**src/rtl/la_split3_pkg.sv**
```systemverilog
// Shared constants for the three-way stream splitter: destination
// encodings and the width of the illegal-beat counter.
package la_split3_pkg;

  typedef enum logic [1:0] {
    DEST_A   = 2'd0,
    DEST_B   = 2'd1,
    DEST_C   = 2'd2,
    DEST_ILL = 2'd3
  } dest_e;

  localparam int ERRCNT_W = 8;

endpackage : la_split3_pkg

```
**src/rtl/la_split3_slot.sv**
```systemverilog
// One-entry register slice for a single output leg of la_split3.
// Holds one beat; supports pop-and-refill on the same edge so a consumer
// holding ready high sees one beat per cycle.
module la_split3_slot #(
  parameter int DW = 8
) (
  input  logic          clk,
  input  logic          nreset,
  input  logic          wr,
  input  logic [DW-1:0] wdata,
  output logic          valid,
  output logic [DW-1:0] data,
  input  logic          ready,
  output logic          can_accept
);

  // Slot can take a beat when empty, or when its current beat leaves this edge.
  assign can_accept = ~valid | ready;

  // Slot state and payload; a write wins over a pop so pop+write refills.
  always_ff @(posedge clk) begin
    // NOTE: sequential state uses non-blocking assignments so every register
    // samples pre-edge values regardless of statement order.
    if (!nreset) begin
      valid <= 1'b0;
      // NOTE: the payload register is reset too, because the observable
      // data output must read zero after reset, not just the valid bit.
      data  <= '0;
    end else if (wr) begin
      valid <= 1'b1;
      data  <= wdata;
    end else if (valid && ready) begin
      valid <= 1'b0;
    end
  end

endmodule : la_split3_slot

```
**src/rtl/la_split3.sv**
```systemverilog
// Three-way registered stream splitter. Each input beat is steered by its
// 2-bit destination into one of three one-entry output slots (a, b, c);
// beats tagged with the illegal destination are dropped and counted.
module la_split3
  import la_split3_pkg::*;
#(
  parameter int    DW   = 8,
  parameter string PROP = "DEFAULT"
) (
  input  logic                clk,
  input  logic                nreset,
  input  logic                in_valid,
  input  logic [1:0]          in_dest,
  input  logic [DW-1:0]       in_data,
  output logic                in_ready,
  output logic                a_valid,
  output logic [DW-1:0]       a_data,
  input  logic                a_ready,
  output logic                b_valid,
  output logic [DW-1:0]       b_data,
  input  logic                b_ready,
  output logic                c_valid,
  output logic [DW-1:0]       c_data,
  input  logic                c_ready,
  output logic                err,
  output logic [ERRCNT_W-1:0] errcnt
);

  // PROP is an implementation tag only; both branches are deliberately empty.
  if (PROP == "DEFAULT") begin : g_prop_default
  end else begin : g_prop_custom
  end

  logic a_can, b_can, c_can;
  logic accept;
  logic wr_a, wr_b, wr_c, wr_ill;

  // Ready depends only on destination, slot state and consumer ready.
  always_comb begin
    // NOTE: default assignment first so no path through the case leaves
    // in_ready unassigned and infers a latch.
    in_ready = 1'b1;
    case (in_dest)
      DEST_A:  in_ready = a_can;
      DEST_B:  in_ready = b_can;
      DEST_C:  in_ready = c_can;
      default: in_ready = 1'b1;
    endcase
  end

  assign accept = in_valid & in_ready;
  assign wr_a   = accept & (in_dest == DEST_A);
  assign wr_b   = accept & (in_dest == DEST_B);
  assign wr_c   = accept & (in_dest == DEST_C);
  assign wr_ill = accept & (in_dest == DEST_ILL);

  la_split3_slot #(.DW(DW)) u_slot_a (
    .clk(clk), .nreset(nreset), .wr(wr_a), .wdata(in_data),
    .valid(a_valid), .data(a_data), .ready(a_ready), .can_accept(a_can)
  );

  la_split3_slot #(.DW(DW)) u_slot_b (
    .clk(clk), .nreset(nreset), .wr(wr_b), .wdata(in_data),
    .valid(b_valid), .data(b_data), .ready(b_ready), .can_accept(b_can)
  );

  la_split3_slot #(.DW(DW)) u_slot_c (
    .clk(clk), .nreset(nreset), .wr(wr_c), .wdata(in_data),
    .valid(c_valid), .data(c_data), .ready(c_ready), .can_accept(c_can)
  );

  // Sticky error flag and saturating count of dropped illegal beats.
  always_ff @(posedge clk) begin
    if (!nreset) begin
      err    <= 1'b0;
      errcnt <= '0;
    end else if (wr_ill) begin
      err <= 1'b1;
      if (errcnt != '1) errcnt <= errcnt + 1'b1;
    end
  end

endmodule : la_split3

```
**config.mk**
```make
export PLATFORM = asap7
export DESIGN_NAME = la_split3
export DESIGN_NICKNAME = d
export VERILOG_FILES = /design/src/rtl/la_split3_pkg.sv /design/src/rtl/la_split3_slot.sv /design/src/rtl/la_split3.sv
export SDC_FILE = /design/constraint.sdc
export NUM_CORES = 1
export LEC_CHECK = 0
export ABC_AREA = 1
export BUFFER_PORTS_ARGS = -buffer_cell BUFx2_ASAP7_75t_R
export CORE_ASPECT_RATIO = 0.8
export CORE_UTILIZATION = 57
export CORNER = WC
export DETAILED_ROUTE_END_ITERATION = 7
export PLACE_DENSITY = 0.85
export SYNTH_ARGS = -nofsm -noshare
export SYNTH_HDL_FRONTEND = slang
export SYNTH_SLANG_ARGS = --single-unit
```
**constraint.sdc**
```tcl
# times in ps, capacitances in fF
create_clock -name clk -period 910 [get_ports clk]
set_clock_uncertainty 15 [all_clocks]
set_input_delay 273 -clock clk [delete_from_list [all_inputs] [get_ports clk]]
set_output_delay 273 -clock clk [all_outputs]
set_load 0.5 [all_outputs]
```
# Word level (Yosys, flattened, before mapping)
# Cells that the tools add are included.
# word_totals
ff_bits,36
input_bits,16
wordCells,39
# classes
add_sub_neg,1
n_eq_ne,4
mux,7
bitwise,11
reduce_logical,8
# ops
op,count
adder 8 x 1 -> 8 bit (second input constant),1
!= test 8 bit (second input constant),1
2-to-1 mux 1 bit,6
nonzero test 2 bit,3
AND 1 bit,5
equality test 2 bit (second input constant),2
logical AND 1 bit,3
NOT 1 bit,3
bitwise OR 1 bit,3
one-hot mux 1 bit (3 select lines),1
equality test 2 x 1 -> 1 bit (second input constant),1
zero test 2 bit,1
AND reduction 2 bit,1

# Depth between registers and ports, before layout
# Gate-level depths: netlist of the first run.
# logic_depth
depth_word,6
mapped_depth,7
depth_no_buf,7

# Cells and area by module
# Synthesis of the first run repeated with hierarchy kept, for this count alone.
# unflattened
cells_unflattened,221
area_unflattened_um2,32.499
# by_module_without_submodules
mod,instances,cells_each,area_per_inst_um2,seq_area_each_um2
la_split3_slot,3,48,7.640,2.624
la_split3,1,77,9.579,2.624

# Worst setup path after synthesis of the first run
# No wires, ideal clock.
# synth_path
path_type,input to output
from,input port in_dest[0]
to,output port in_ready
arrival_time_ps,412.4
required_ps,622.0
setup_slack_ps,209.6
path_stages,4
path_buffers,0
cell_sequence,INVx2 -> NAND2x2 -> OAI21x1 -> OR2x2
# synth_between
elab_chain_cells,2
word_cells_on_any_way,4
classes_between,eq/ne (2); mux (1); reduce/logical (1)
# synth_rtl
item,line,rtl
from (decl),la_split3.sv:13,"input logic [1:0] in_dest,"
"equality test 2 bit, or another cell as far along",la_split3.sv:43,case (in_dest)
one-hot mux 1 bit (3 select lines) *,la_split3.sv:43,
to (decl),la_split3.sv:15,"output logic in_ready,"
# Every way passes the cells marked *; elsewhere a longest branch is shown, timed or not.

# Worst setup path in the final report of the first run
# layout_path
from,input port in_dest[1]
to,output port in_ready
# Same word-level chain as after synthesis.

==> summary.txt, run 1 <==
GRT
  • Largest net degree at the start of global routing: 26
  • Number of global-route vias before repair: 1750
  • Overall routing resource usage: approximately 7.9%
  • First-pass GRT wire length: between 700 and 800 um
  • Grt ovf: 0

Min path
  • Hold path cells: 1
  • HP Class: reg -> reg
  • Worst min-delay path startpoint: errcnt[2]$_SDFFE_PN0P_
  • Hold worst-path end: errcnt[2]$_SDFFE_PN0P_

Clock tree
  • Post-CTS Hold Buffers: 0
  • CTS root buffer: BUFx2
  • CTS tree: done
  • H-tree depth: 2
  • Skew-Pair Late Insertion Delay: 77 ps
  • Clock-pin slew on the worst setup and hold paths: 50 ps
  • # Post-CTS Setup Buffers: 0
  • CTS Sinks: 36
  • Post-CTS resize count: 0
  • CTS Buf Count: 5
  • Clock buffer depth: 2

Yosys
  • Main area contributors after synthesis: DFFHQNx1 (40%), AOI21x1 (15%), OAI21x1 (11%), NAND2x1 (9.7%), INVx1 (6.7%)
  • Unique masters post-synth: 19
  • Cell area after synthesis: ~26 um^2
  • Syn Inst Count: between 200 and 250
  • Yosys reg bits: 36
  • Sequential fraction of the synthesis area: 40.1%
  • Ys Warns: 1
  • Syn nets: 224
  • Syn_area_per_cell: 0.126 um^2
  • Post-synth top area cell: DFFHQNx1
  • Synth top area share: 40.1%

Floorplanning
  • Core area: 44.6 um^2
  • Die Area: between 70 and 80 um^2
  • I/O pins: 53
  • Row cnt: 22
  • Initial Util: 58.7%
  • Chip Width: 9.57 um
  • Die Ht: between 8 and 9 um

Setup path
  • Required @ worst endpoint: ~620 ps
  • Slowest cell on crit path: NAND2x2
  • Critical R2R Launch: u_slot_c.valid$_SDFFE_PN0P_
  • Critical path arrival: slightly below 500 ps
  • Critical setup path kind: in -> out
  • CP max FO: 10
  • Cells on worst reg2reg path: 6
  • Crit. End Element: output pin
  • Cells along the critical path: BUFx2 > INVx2 > NAND2x2 > OAI21x1 > OR2x2 > BUFx2
  • Crit path launch type: input port
  • Critical Path Source: in_dest[1]
  • CP max stage delay: about 54 ps
  • Reg2reg setup slack: 469 ps
  • R2R Path End: u_slot_a.data[7]$_SDFFE_PN0P_
  • Most Frequent Cell on Critical Path: BUFx2

Timing
  • Max Clk Rate: around 1300 MHz
  • Slew headroom: 25.4%
  • Final period util: between 80% and 90%
  • Final setup viols: 0
  • Final hold viol count: 0
  • Final min period: 784 ps
  • Worst-Margin Slew: 239 ps
  • Fin Hold WS: between 70 and 80 ps
  • Setup ws final: ~130 ps
  • Final Slew Violations: 0
  • Setup TNS: 0 ps
  • Unrepaired setup endpoints after global routing: false

Status
  • Status: complete, no violations

Place
  • Pre-CTS setup slack: 124 ps
  • GPL Wtd Cong: around 0.50
  • Number of port buffers: 52
  • Post-DP HPWL: roughly 370 um

Job
  • Max Cap Viol: 0

Routing
  • Final wirelength: between 400 and 500 um
  • Drt initial violations: 10
  • DRC: 0
  • DR vias: ~1900
  • First-pass DRT Iterations: 2
  • Routed length per instance: 1.51 um
  • Vias/cell: ~6
  • Final ANT Viol Nets: 0

Pwr
  • Peak VDD IR: 769 uV
  • Power Dens Cells: approximately 2200 mW/mm^2
  • Leak Pwr: ~390 nW

Layout
  • Filler Cells Inserted: approximately 260
  • Share of cells above drive strength 1: 31.8%
  • Storage element area: 10.5 um^2
  • Final #Nets: 279
  • Number of diodes: 0
  • Area occupied by multi-input gates: around 13 um^2
  • Area Growth Syn to Fin: 20.7%
logic make-up after synthesis:
| kind of cell | count (synthesis) | share of synthesized area, % |
|---|---|---|
| compound gates | 70 | 30.6 |
| flops | 36 | 40.1 |
| buf+inv | 48 | 8.86 |
| simple gates | 51 | 18.6 |
| xor+xnor | 3 | 1.84 |
placed cells by master (no fill, tap or decap), drive strengths merged:
cell and count:
NAND2 30, BUF 62, AND2 1, NOR2 12, AOI21 34, OAI21 25, NAND3 2, OR3 1
NOR3 1, XOR2 3, DFFHQN 36, OA21 11, INV 42, AND3 3, OR2 1
power by group:
group | switching (mW) | internal [mW] | leakage [nW] | total [mW]
clock network | 0.0116 | 0.00759 | 8.49 | 0.0192
logic | 0.00603 | 0.00373 | 291 | 0.0101
registers | 0.000629 | 0.0382 | 92.9 | 0.0389
total | 0.0183 | 0.0495 | 393 | 0.0682
cells in the mapped netlist:
library cell  count
XOR2x2            3
AND3x1            3
NOR2x1           10
NAND2x2           1
BUFx2             5
NOR3x1            1
OR3x1             1
DFFHQNx1         36
AOI21x1          34
INVx1            40
NAND2x1          29
OAI21x1          25
BUFx3             1
NOR2x2            2
OA21x2           11
AND2x2            1
OR2x2             1
NAND3x1           2
INVx2             2
worst max path at each step:
stage / endpoint / slack [ps]
2_1_floorplan: in_ready / 210
5_1_grt: in_ready / 116
6_report: in_ready / 126
3_5_place_dp: in_ready / 124
4_1_cts: in_ready / 124
3_3_place_gp: in_ready / 129
registers in the layout (all words and copies together), names as in the netlist:
name,cells
errcnt,8
u_slot_a.data,8
u_slot_b.data,8
u_slot_c.data,8
err,1
u_slot_a.valid,1
u_slot_b.valid,1
u_slot_c.valid,1
worst max-delay path: cells and delay by family:
kind | cells | cell delay [ps]
and+or+nand+nor | 2 | 98
buffers and inverters | 3 | 85
AOI/OAI and AO/OA | 1 | 39
area by class of cell:
cell class / count / area share, %
Timing Repair Buffer: 54 / 12.5
Clock buffer: 8 / 1.99
Multi-Input combinational cell: 124 / 42.3
Tap cell: 44 / 4.06
Inverter: 42 / 5.96
Sequential cell: 36 / 33.3
routing by layer:
layer	routed length (um)	vias up	share of wire [%]	GRT usage [%]
M7	0	-	0	0
M6	0	0	0	0
M5	30	0	6.5	4.08
M4	54	41	12	3.70
M3	194	114	42	12.9
M2	185	955	40	18.7
M1	-	762	-	-
through the flow:
stage | instance area, um^2 | instances | utilization [%] | power, mW
floorplan | 26.2 | 208 | - | 0.0472
global placement | 30.9 | 300 | 69.4 | 0.0506
detailed placement | 30.9 | 300 | 69.4 | 0.0507
CTS | 31.6 | 308 | 70.8 | 0.0685
global route | 31.6 | 308 | 70.8 | 0.0699
finish | 31.6 | 308 | 70.8 | 0.0682
No activity file was read; power rests on OpenSTA's default activity.
==> run 2: changes to the inputs <==
--- a/config.mk
+++ b/config.mk
@@ -6,7 +6,7 @@
 export NUM_CORES = 1
 export LEC_CHECK = 0
 export ABC_AREA = 1
-export BUFFER_PORTS_ARGS = -buffer_cell BUFx2_ASAP7_75t_R
+export BUFFER_PORTS_ARGS = -buffer_cell BUFx4_ASAP7_75t_R
 export CORE_ASPECT_RATIO = 0.8
 export CORE_UTILIZATION = 57
 export CORNER = WC
==> run 2 against run 1 <==
Total power increased by 1.9%. Combinational power increased by 13%. Global-route usage increased by 0.28 points. Critical path type unchanged.
==> summary.txt, run 2 (same netlist as run 1, synthesis figures left out) <==
Status
  • Status: complete, no violations

Routing
  • Vias/cell: 6.17 (+1.4%)
  • Final ANT Viol Nets: 0 (unchanged)
  • Final wirelength: 479 um (+3.2%)
  • First-pass DRT Iterations: 2 (unchanged)
  • Routed length per instance: 1.56 um (+3.2%)
  • DR vias: 1899 (+1.4%)
  • DRC: 0 (unchanged)
  • Drt initial violations: 19 (+9)

Timing
  • Final min period: 794 ps (+9.16 ps)
  • Max Clk Rate: 1260 MHz (-1.2%)
  • Final Slew Violations: 0 (unchanged)
  • Unrepaired setup endpoints after global routing: false
  • Slew headroom: 27.9% (+2.4 points)
  • Final period util: 87.2% (+1.0 points)
  • Worst-Margin Slew: 231 ps (-7.80 ps)
  • Setup TNS: 0 ps (unchanged)
  • Final hold viol count: 0 (unchanged)
  • Final setup viols: 0 (unchanged)
  • Fin Hold WS: 73.5 ps (+0.966 ps)

Setup path
  • CP max stage delay: 53 ps (about the same)
  • Slowest cell on crit path: NAND2x2
  • Crit path launch type: input port
  • Critical path arrival: 506 ps (+9 ps)
  • Most Frequent Cell on Critical Path: BUFx4
  • Required @ worst endpoint: 622 ps (about the same)
  • Critical setup path kind: in -> out
  • CP max FO: 10 (unchanged)
  • Cells along the critical path: BUFx4 > INVx2 > NAND2x2 > OAI21x1 > OR2x2 > BUFx4
  • Crit. End Element: output pin

Place
  • Number of port buffers: 52 (unchanged)
  • GPL Wtd Cong: 0.512 (+1.8%)
  • DP Area: 32.5 um^2 (+4.9%)
  • Post-DP HPWL: 380 um (+2.3%)

Clock tree
  • H-tree depth: 2 (unchanged)
  • Post-CTS resize count: 0 (unchanged)
  • Clock-pin slew on the worst setup and hold paths: 49 ps (about the same)
  • Skew-Pair Late Insertion Delay: 76 ps (about the same)
  • CTS Buf Count: 5 (unchanged)
  • Clock buffer depth: 2 (unchanged)
  • Post-CTS Hold Buffers: 0 (unchanged)
  • CTS Sinks: 36 (unchanged)
  • CTS tree: done
  • # Post-CTS Setup Buffers: 0 (unchanged)
  • CTS root buffer: BUFx2

Pwr
  • Total power: 0.0695 mW (+1.9%)
  • Cell-internal power: 0.0508 mW (+2.5%)
  • Leak Pwr: 467 nW (+19%)
  • Clock network fraction of total power: 27.7% (-0.5 points)
  • Sw power: 0.0183 mW (about the same)
  • Sw Share: 26.3% (-0.49 points)
  • Peak VDD IR: 950 uV (+24%)
  • Power Dens Cells: 2100 mW/mm^2 (-2.7%)
  • Combinational power share: 16.4% (+1.7 points)
  • Sequential Power Share: 56.0% (-1.1 points)

Floorplanning
  • Row cnt: 22 (unchanged)
  • Initial Util: 58.7% (unchanged)
  • Die Ht: 8.06 um (unchanged)
  • I/O pins: 53 (unchanged)
  • Die Area: 77.1 um^2 (unchanged)
  • Chip Width: 9.57 um (unchanged)
  • Core area: 44.6 um^2 (unchanged)

Layout
  • Area Growth Syn to Fin: 26.5%
  • Commonest cells after routing, fill and taps aside: BUFx4 (52), INVx1 (39), DFFHQNx1 (36)
  • Number of diodes: 0 (unchanged)
  • Util after Layout: 74.2% (+3.4 points)
  • Design area: 33.1 um^2 (+4.8%)
  • Final #Nets: 279 (unchanged)
  • Share of cells above drive strength 1: 31.8% (unchanged)
  • Most common cell after layout, fill and taps aside: BUFx4

GRT
  • Largest net degree at the start of global routing: 24 (-7.7%)
  • Grt ovf: 0 (unchanged)
  • Number of global-route vias before repair: 1744 (-0.34%)
  • Overall routing resource usage: 8.19% (+0.28 points)
  • First-pass GRT wire length: 787 um (+2.5%)

Min path
  • HP Class: reg -> reg

Job
  • Max Cap Viol: 0 (unchanged)
-- run 2: changes by cell type in the layout (fill, tap and decap cells not counted) --
cell,previous run,this run
BUFx4,0,52
BUFx2,61,9
-- run 2: routing by layer --
metal | track usage, % | wire length, um | part of all wire, % | up-vias
M5 | 3.97 | 27 | 5.6 | 0
M4 | 3.70 | 51 | 11 | 42
M3 | 13.4 | 212 | 44 | 115
M6 | 0 | 0 | 0 | 0
M2 | 19.7 | 187 | 39 | 980
M7 | 0 | 0 | 0 | -
M1 | - | - | - | 762
-- run 2: cell type report --
type	instances	area (um^2)
clock buffers	8	0.627
fillers	263	11.5
inverters	42	1.88
multi-input cells	124	13.3
flip-flops and latches	36	10.5
well taps	44	1.28
repair buffers	54	5.45
-- run 2: stage by stage --
stage	instances	worst slack, ps
finish	308	116
detailed placement	300	117
CTS	308	116
global placement	300	119
global route	308	109
floorplan	208	210
-- run 2: path summary, 6_finish.rpt --
kind / start / end / slack (ps) / cells after the start
setup / recovery: in_dest[1] / in_ready / 116 / 6
hold / removal: errcnt[2]$_SDFFE_PN0P_ / errcnt[2]$_SDFFE_PN0P_ / 74 / 1
setup reg to reg: u_slot_c.valid$_SDFFE_PN0P_ / u_slot_a.data[7]$_SDFFE_PN0P_ / 475 / 6
hold reg to reg: errcnt[2]$_SDFFE_PN0P_ / errcnt[2]$_SDFFE_PN0P_ / 74 / 1
-- run 2: worst max-delay path, delay by kind of cell --
kind,cells,cell delay (ps)
AO/OA/AOI/OAI,1,39
buffers and inverters,3,93
AND/OR/NAND/NOR,2,97
-- run 2: power by group through the flow --
stage | clock network [mW] | registers, mW | logic [mW]
final | 0.0192 | 0.0389 | 0.0114
after global routing | 0.0203 | 0.0390 | 0.0120
after CTS | 0.0193 | 0.0389 | 0.0115
after detailed placement | 0 | 0.0405 | 0.0114
after global placement | 0 | 0.0405 | 0.0114
after floorplan | 0 | 0.0405 | 0.00671
==> run 3: changes to the inputs <==
--- a/config.mk
+++ b/config.mk
@@ -8,10 +8,10 @@
 export ABC_AREA = 1
 export BUFFER_PORTS_ARGS = -buffer_cell BUFx4_ASAP7_75t_R
 export CORE_ASPECT_RATIO = 0.8
-export CORE_UTILIZATION = 57
+export CORE_UTILIZATION = 53
 export CORNER = WC
 export DETAILED_ROUTE_END_ITERATION = 7
-export PLACE_DENSITY = 0.85
+export PLACE_DENSITY = 0.8
 export SYNTH_ARGS = -nofsm -noshare
 export SYNTH_HDL_FRONTEND = slang
 export SYNTH_SLANG_ARGS = --single-unit
==> constraint.sdc (replaced) <==
# times in ps, capacitances in fF
create_clock -name clk -period 840 [get_ports clk]
set_clock_uncertainty 15 [all_clocks]
set_input_delay 252 -clock clk [delete_from_list [all_inputs] [get_ports clk]]
set_output_delay 252 -clock clk [all_outputs]
set_load 0.5 [all_outputs]
==> run 3 against run 2 <==
Register-to-register slack lost 44 ps. Routed wire length shrank 1.3%. Total power grew 8.4%. Die area grew 5.8%. First-iteration DRC count grew 37%. Clock-buffer cell count shrank 1. Global-route usage shrank 0.52 points. Setup slack gained 23 ps. Sequential power grew 8.5%. Clock power grew 9%. Non-clock buffer count grew 1. Critical path type unchanged. Largest cell class unchanged.
==> summary.txt, run 3 (same netlist as run 1, synthesis figures left out) <==
Floorplanning
  • I/O pins: 53 (unchanged)
  • Die Ht: 8.28 um (+2.8%)
  • Initial Util: 56.6% (-2.0 points)
  • Row cnt: 22 (unchanged)
  • Core area: 46.2 um^2 (+3.6%)
  • Chip Width: 9.85 um (+2.9%)
  • Die Area: 81.6 um^2 (+5.8%)

GRT
  • First-pass GRT wire length: 791 um (+0.51%)
  • Overall routing resource usage: 7.67% (-0.52 points)
  • Largest net degree at the start of global routing: 26 (+8.3%)
  • Grt ovf: 0 (unchanged)
  • Number of global-route vias before repair: 1789 (+2.6%)

Timing
  • Setup TNS: 0 ps (unchanged)
  • Max Clk Rate: 1430 MHz
  • Unrepaired setup endpoints after global routing: false
  • Final period util: 83.4%
  • Worst-Margin Slew: 234 ps (+3.30 ps)
  • Final Slew Violations: 0 (unchanged)
  • Final setup viols: 0 (unchanged)
  • Fin Hold WS: 72.1 ps (-1.45 ps)
  • Final hold viol count: 0 (unchanged)
  • Slew headroom: 26.8% (-1.0 points)
  • Final min period: approximately 700 ps

Setup path
  • Crit path launch type: input port
  • Critical setup path kind: in -> out
  • CP max FO: 4 (-6)
  • Critical path arrival: 434 ps (-72 ps)
  • Required @ worst endpoint: 573 ps (-49 ps)
  • CP max stage delay: 41 ps (-13 ps)
  • Cells along the critical path: BUFx4 > INVx2 > NAND2x2 > OAI21x1 > OR2x2 > BUFx4
  • Most Frequent Cell on Critical Path: BUFx4
  • Slowest cell on crit path: BUFx4
  • Crit. End Element: output pin

Status
  • Status: complete, no violations

Routing
  • Top Metal Used: M5
  • Vias/cell: 6.01 (-2.5%)
  • Drt initial violations: 26 (+7)
  • M3 Wirelength: 194 um (-8.5%)
  • Final wirelength: 473 um (-1.3%)
  • Final ANT Viol Nets: 0 (unchanged)
  • M2 WL: 201 um (+7.5%)
  • DR vias: 1851 (-2.5%)
  • DRC: 0 (unchanged)
  • First-pass DRT Iterations: 2 (unchanged)
  • Routed length per instance: 1.54 um (-1.3%)
  • M4 routed WL: 51 um (unchanged)

Pwr
  • Cell-internal power: 0.0549 mW (+8.2%)
  • Sw power: 0.0199 mW (+9.0%)
  • Combinational power share: 16.3% (about the same)
  • Sequential Power Share: 56.0% (about the same)
  • Total power: 0.0753 mW (+8.4%)
  • Power Dens Cells: 2270 mW/mm^2 (+8.2%)
  • Leak Pwr: 468 nW (+0.22%)
  • Sw Share: 26.5% (+0.15 points)
  • Clock network fraction of total power: 27.7% (about the same)
  • Peak VDD IR: 972 uV (+2.3%)

Clock tree
  • H-tree depth: 2 (unchanged)
  • # Post-CTS Setup Buffers: 0 (unchanged)
  • CTS root buffer: BUFx2
  • CTS tree: done
  • CTS Sinks: 36 (unchanged)
  • Post-CTS Hold Buffers: 0 (unchanged)
  • Post-CTS resize count: 0 (unchanged)
  • Clock-pin slew on the worst setup and hold paths: 48 ps (about the same)
  • Clock buffer depth: 2 (unchanged)
  • Skew-Pair Late Insertion Delay: 78 ps (+2 ps)
  • CTS Buf Count: 5 (unchanged)

Layout
  • Number of diodes: 0 (unchanged)
  • Util after Layout: 71.7% (-2.5 points)
  • Share of cells above drive strength 1: 31.8% (unchanged)
  • Design area: 33.1 um^2 (+0.13%)
  • Commonest cells after routing, fill and taps aside: BUFx4 (52), INVx1 (39), DFFHQNx1 (36)
  • Filler Cells Inserted: 251 (-4.6%)
  • Most common cell after layout, fill and taps aside: BUFx4
  • Final #Nets: 280 (+0.36%)
  • Area Growth Syn to Fin: 26.6%

Min path
  • HP Class: reg -> reg

Place
  • GPL Wtd Cong: 0.513 (+0.18%)
  • Post-DP HPWL: 371 um (-2.3%)
  • DP Area: 32.5 um^2 (+0.22%)
  • Number of port buffers: 52 (unchanged)

Job
  • Max Cap Viol: 0 (unchanged)
-- run 3: cell types whose count changed in the layout (fill, tap and decap cells not counted) --
cell,previous run,this run
BUFx4f,1,2
BUFx2,9,8
-- run 3: critical path: cells and delay by family --
family,cells,cell delay [ps]
and+or+nand+nor,2,54
buffers and inverters,3,96
AOI/OAI and AO/OA,1,31
-- run 3: stage by stage --
step / setup WS (ps) / instances
after detailed placement: 139 / 301
after floorplan: 182 / 208
after global placement: 142 / 301
after global routing: 132 / 308
after CTS: 139 / 308
final: 139 / 308
-- run 3: power by group through the flow --
stage	sequential, mW	combinational, mW	clock, mW
5_1_grt	0.0422	0.0129	0.0224
4_1_cts	0.0422	0.0124	0.0211
3_3_place_gp	0.0439	0.0123	0
6_report	0.0422	0.0123	0.0209
3_5_place_dp	0.0439	0.0124	0
2_1_floorplan	0.0438	0.00725	0
-- run 3: per-layer routing --
metal	up-vias	track usage (%)
M7	-	0
M6	0	0
M5	0	3.57
M4	33	4.04
M3	93	12.8
M2	962	17.5
M1	763	-
-- run 3: path summary, 6_finish.rpt --
| kind | from | endpoint | slack, ps | depth (start not counted) |
|---|---|---|---|---|
| hold reg to reg | errcnt[2]$_SDFFE_PN0P_ | errcnt[2]$_SDFFE_PN0P_ | 72 | 1 |
| hold / removal | errcnt[2]$_SDFFE_PN0P_ | errcnt[2]$_SDFFE_PN0P_ | 72 | 1 |
| setup reg to reg | u_slot_c.valid$_SDFFE_PN0P_ | u_slot_c.data[6]$_SDFFE_PN0P_ | 432 | 6 |
| setup / recovery | in_dest[1] | in_ready | 139 | 6 |
-- run 3: cell type report --
type | instances | area [um^2] | share of cell area, %
Sequential cell | 36 | 10.5 | 31.7
Tap cell | 44 | 1.28 | 3.87
Multi-Input combinational cell | 124 | 13.3 | 40.3
Timing Repair Buffer | 55 | 5.53 | 16.7
Inverter | 42 | 1.88 | 5.68
Clock buffer | 7 | 0.598 | 1.80
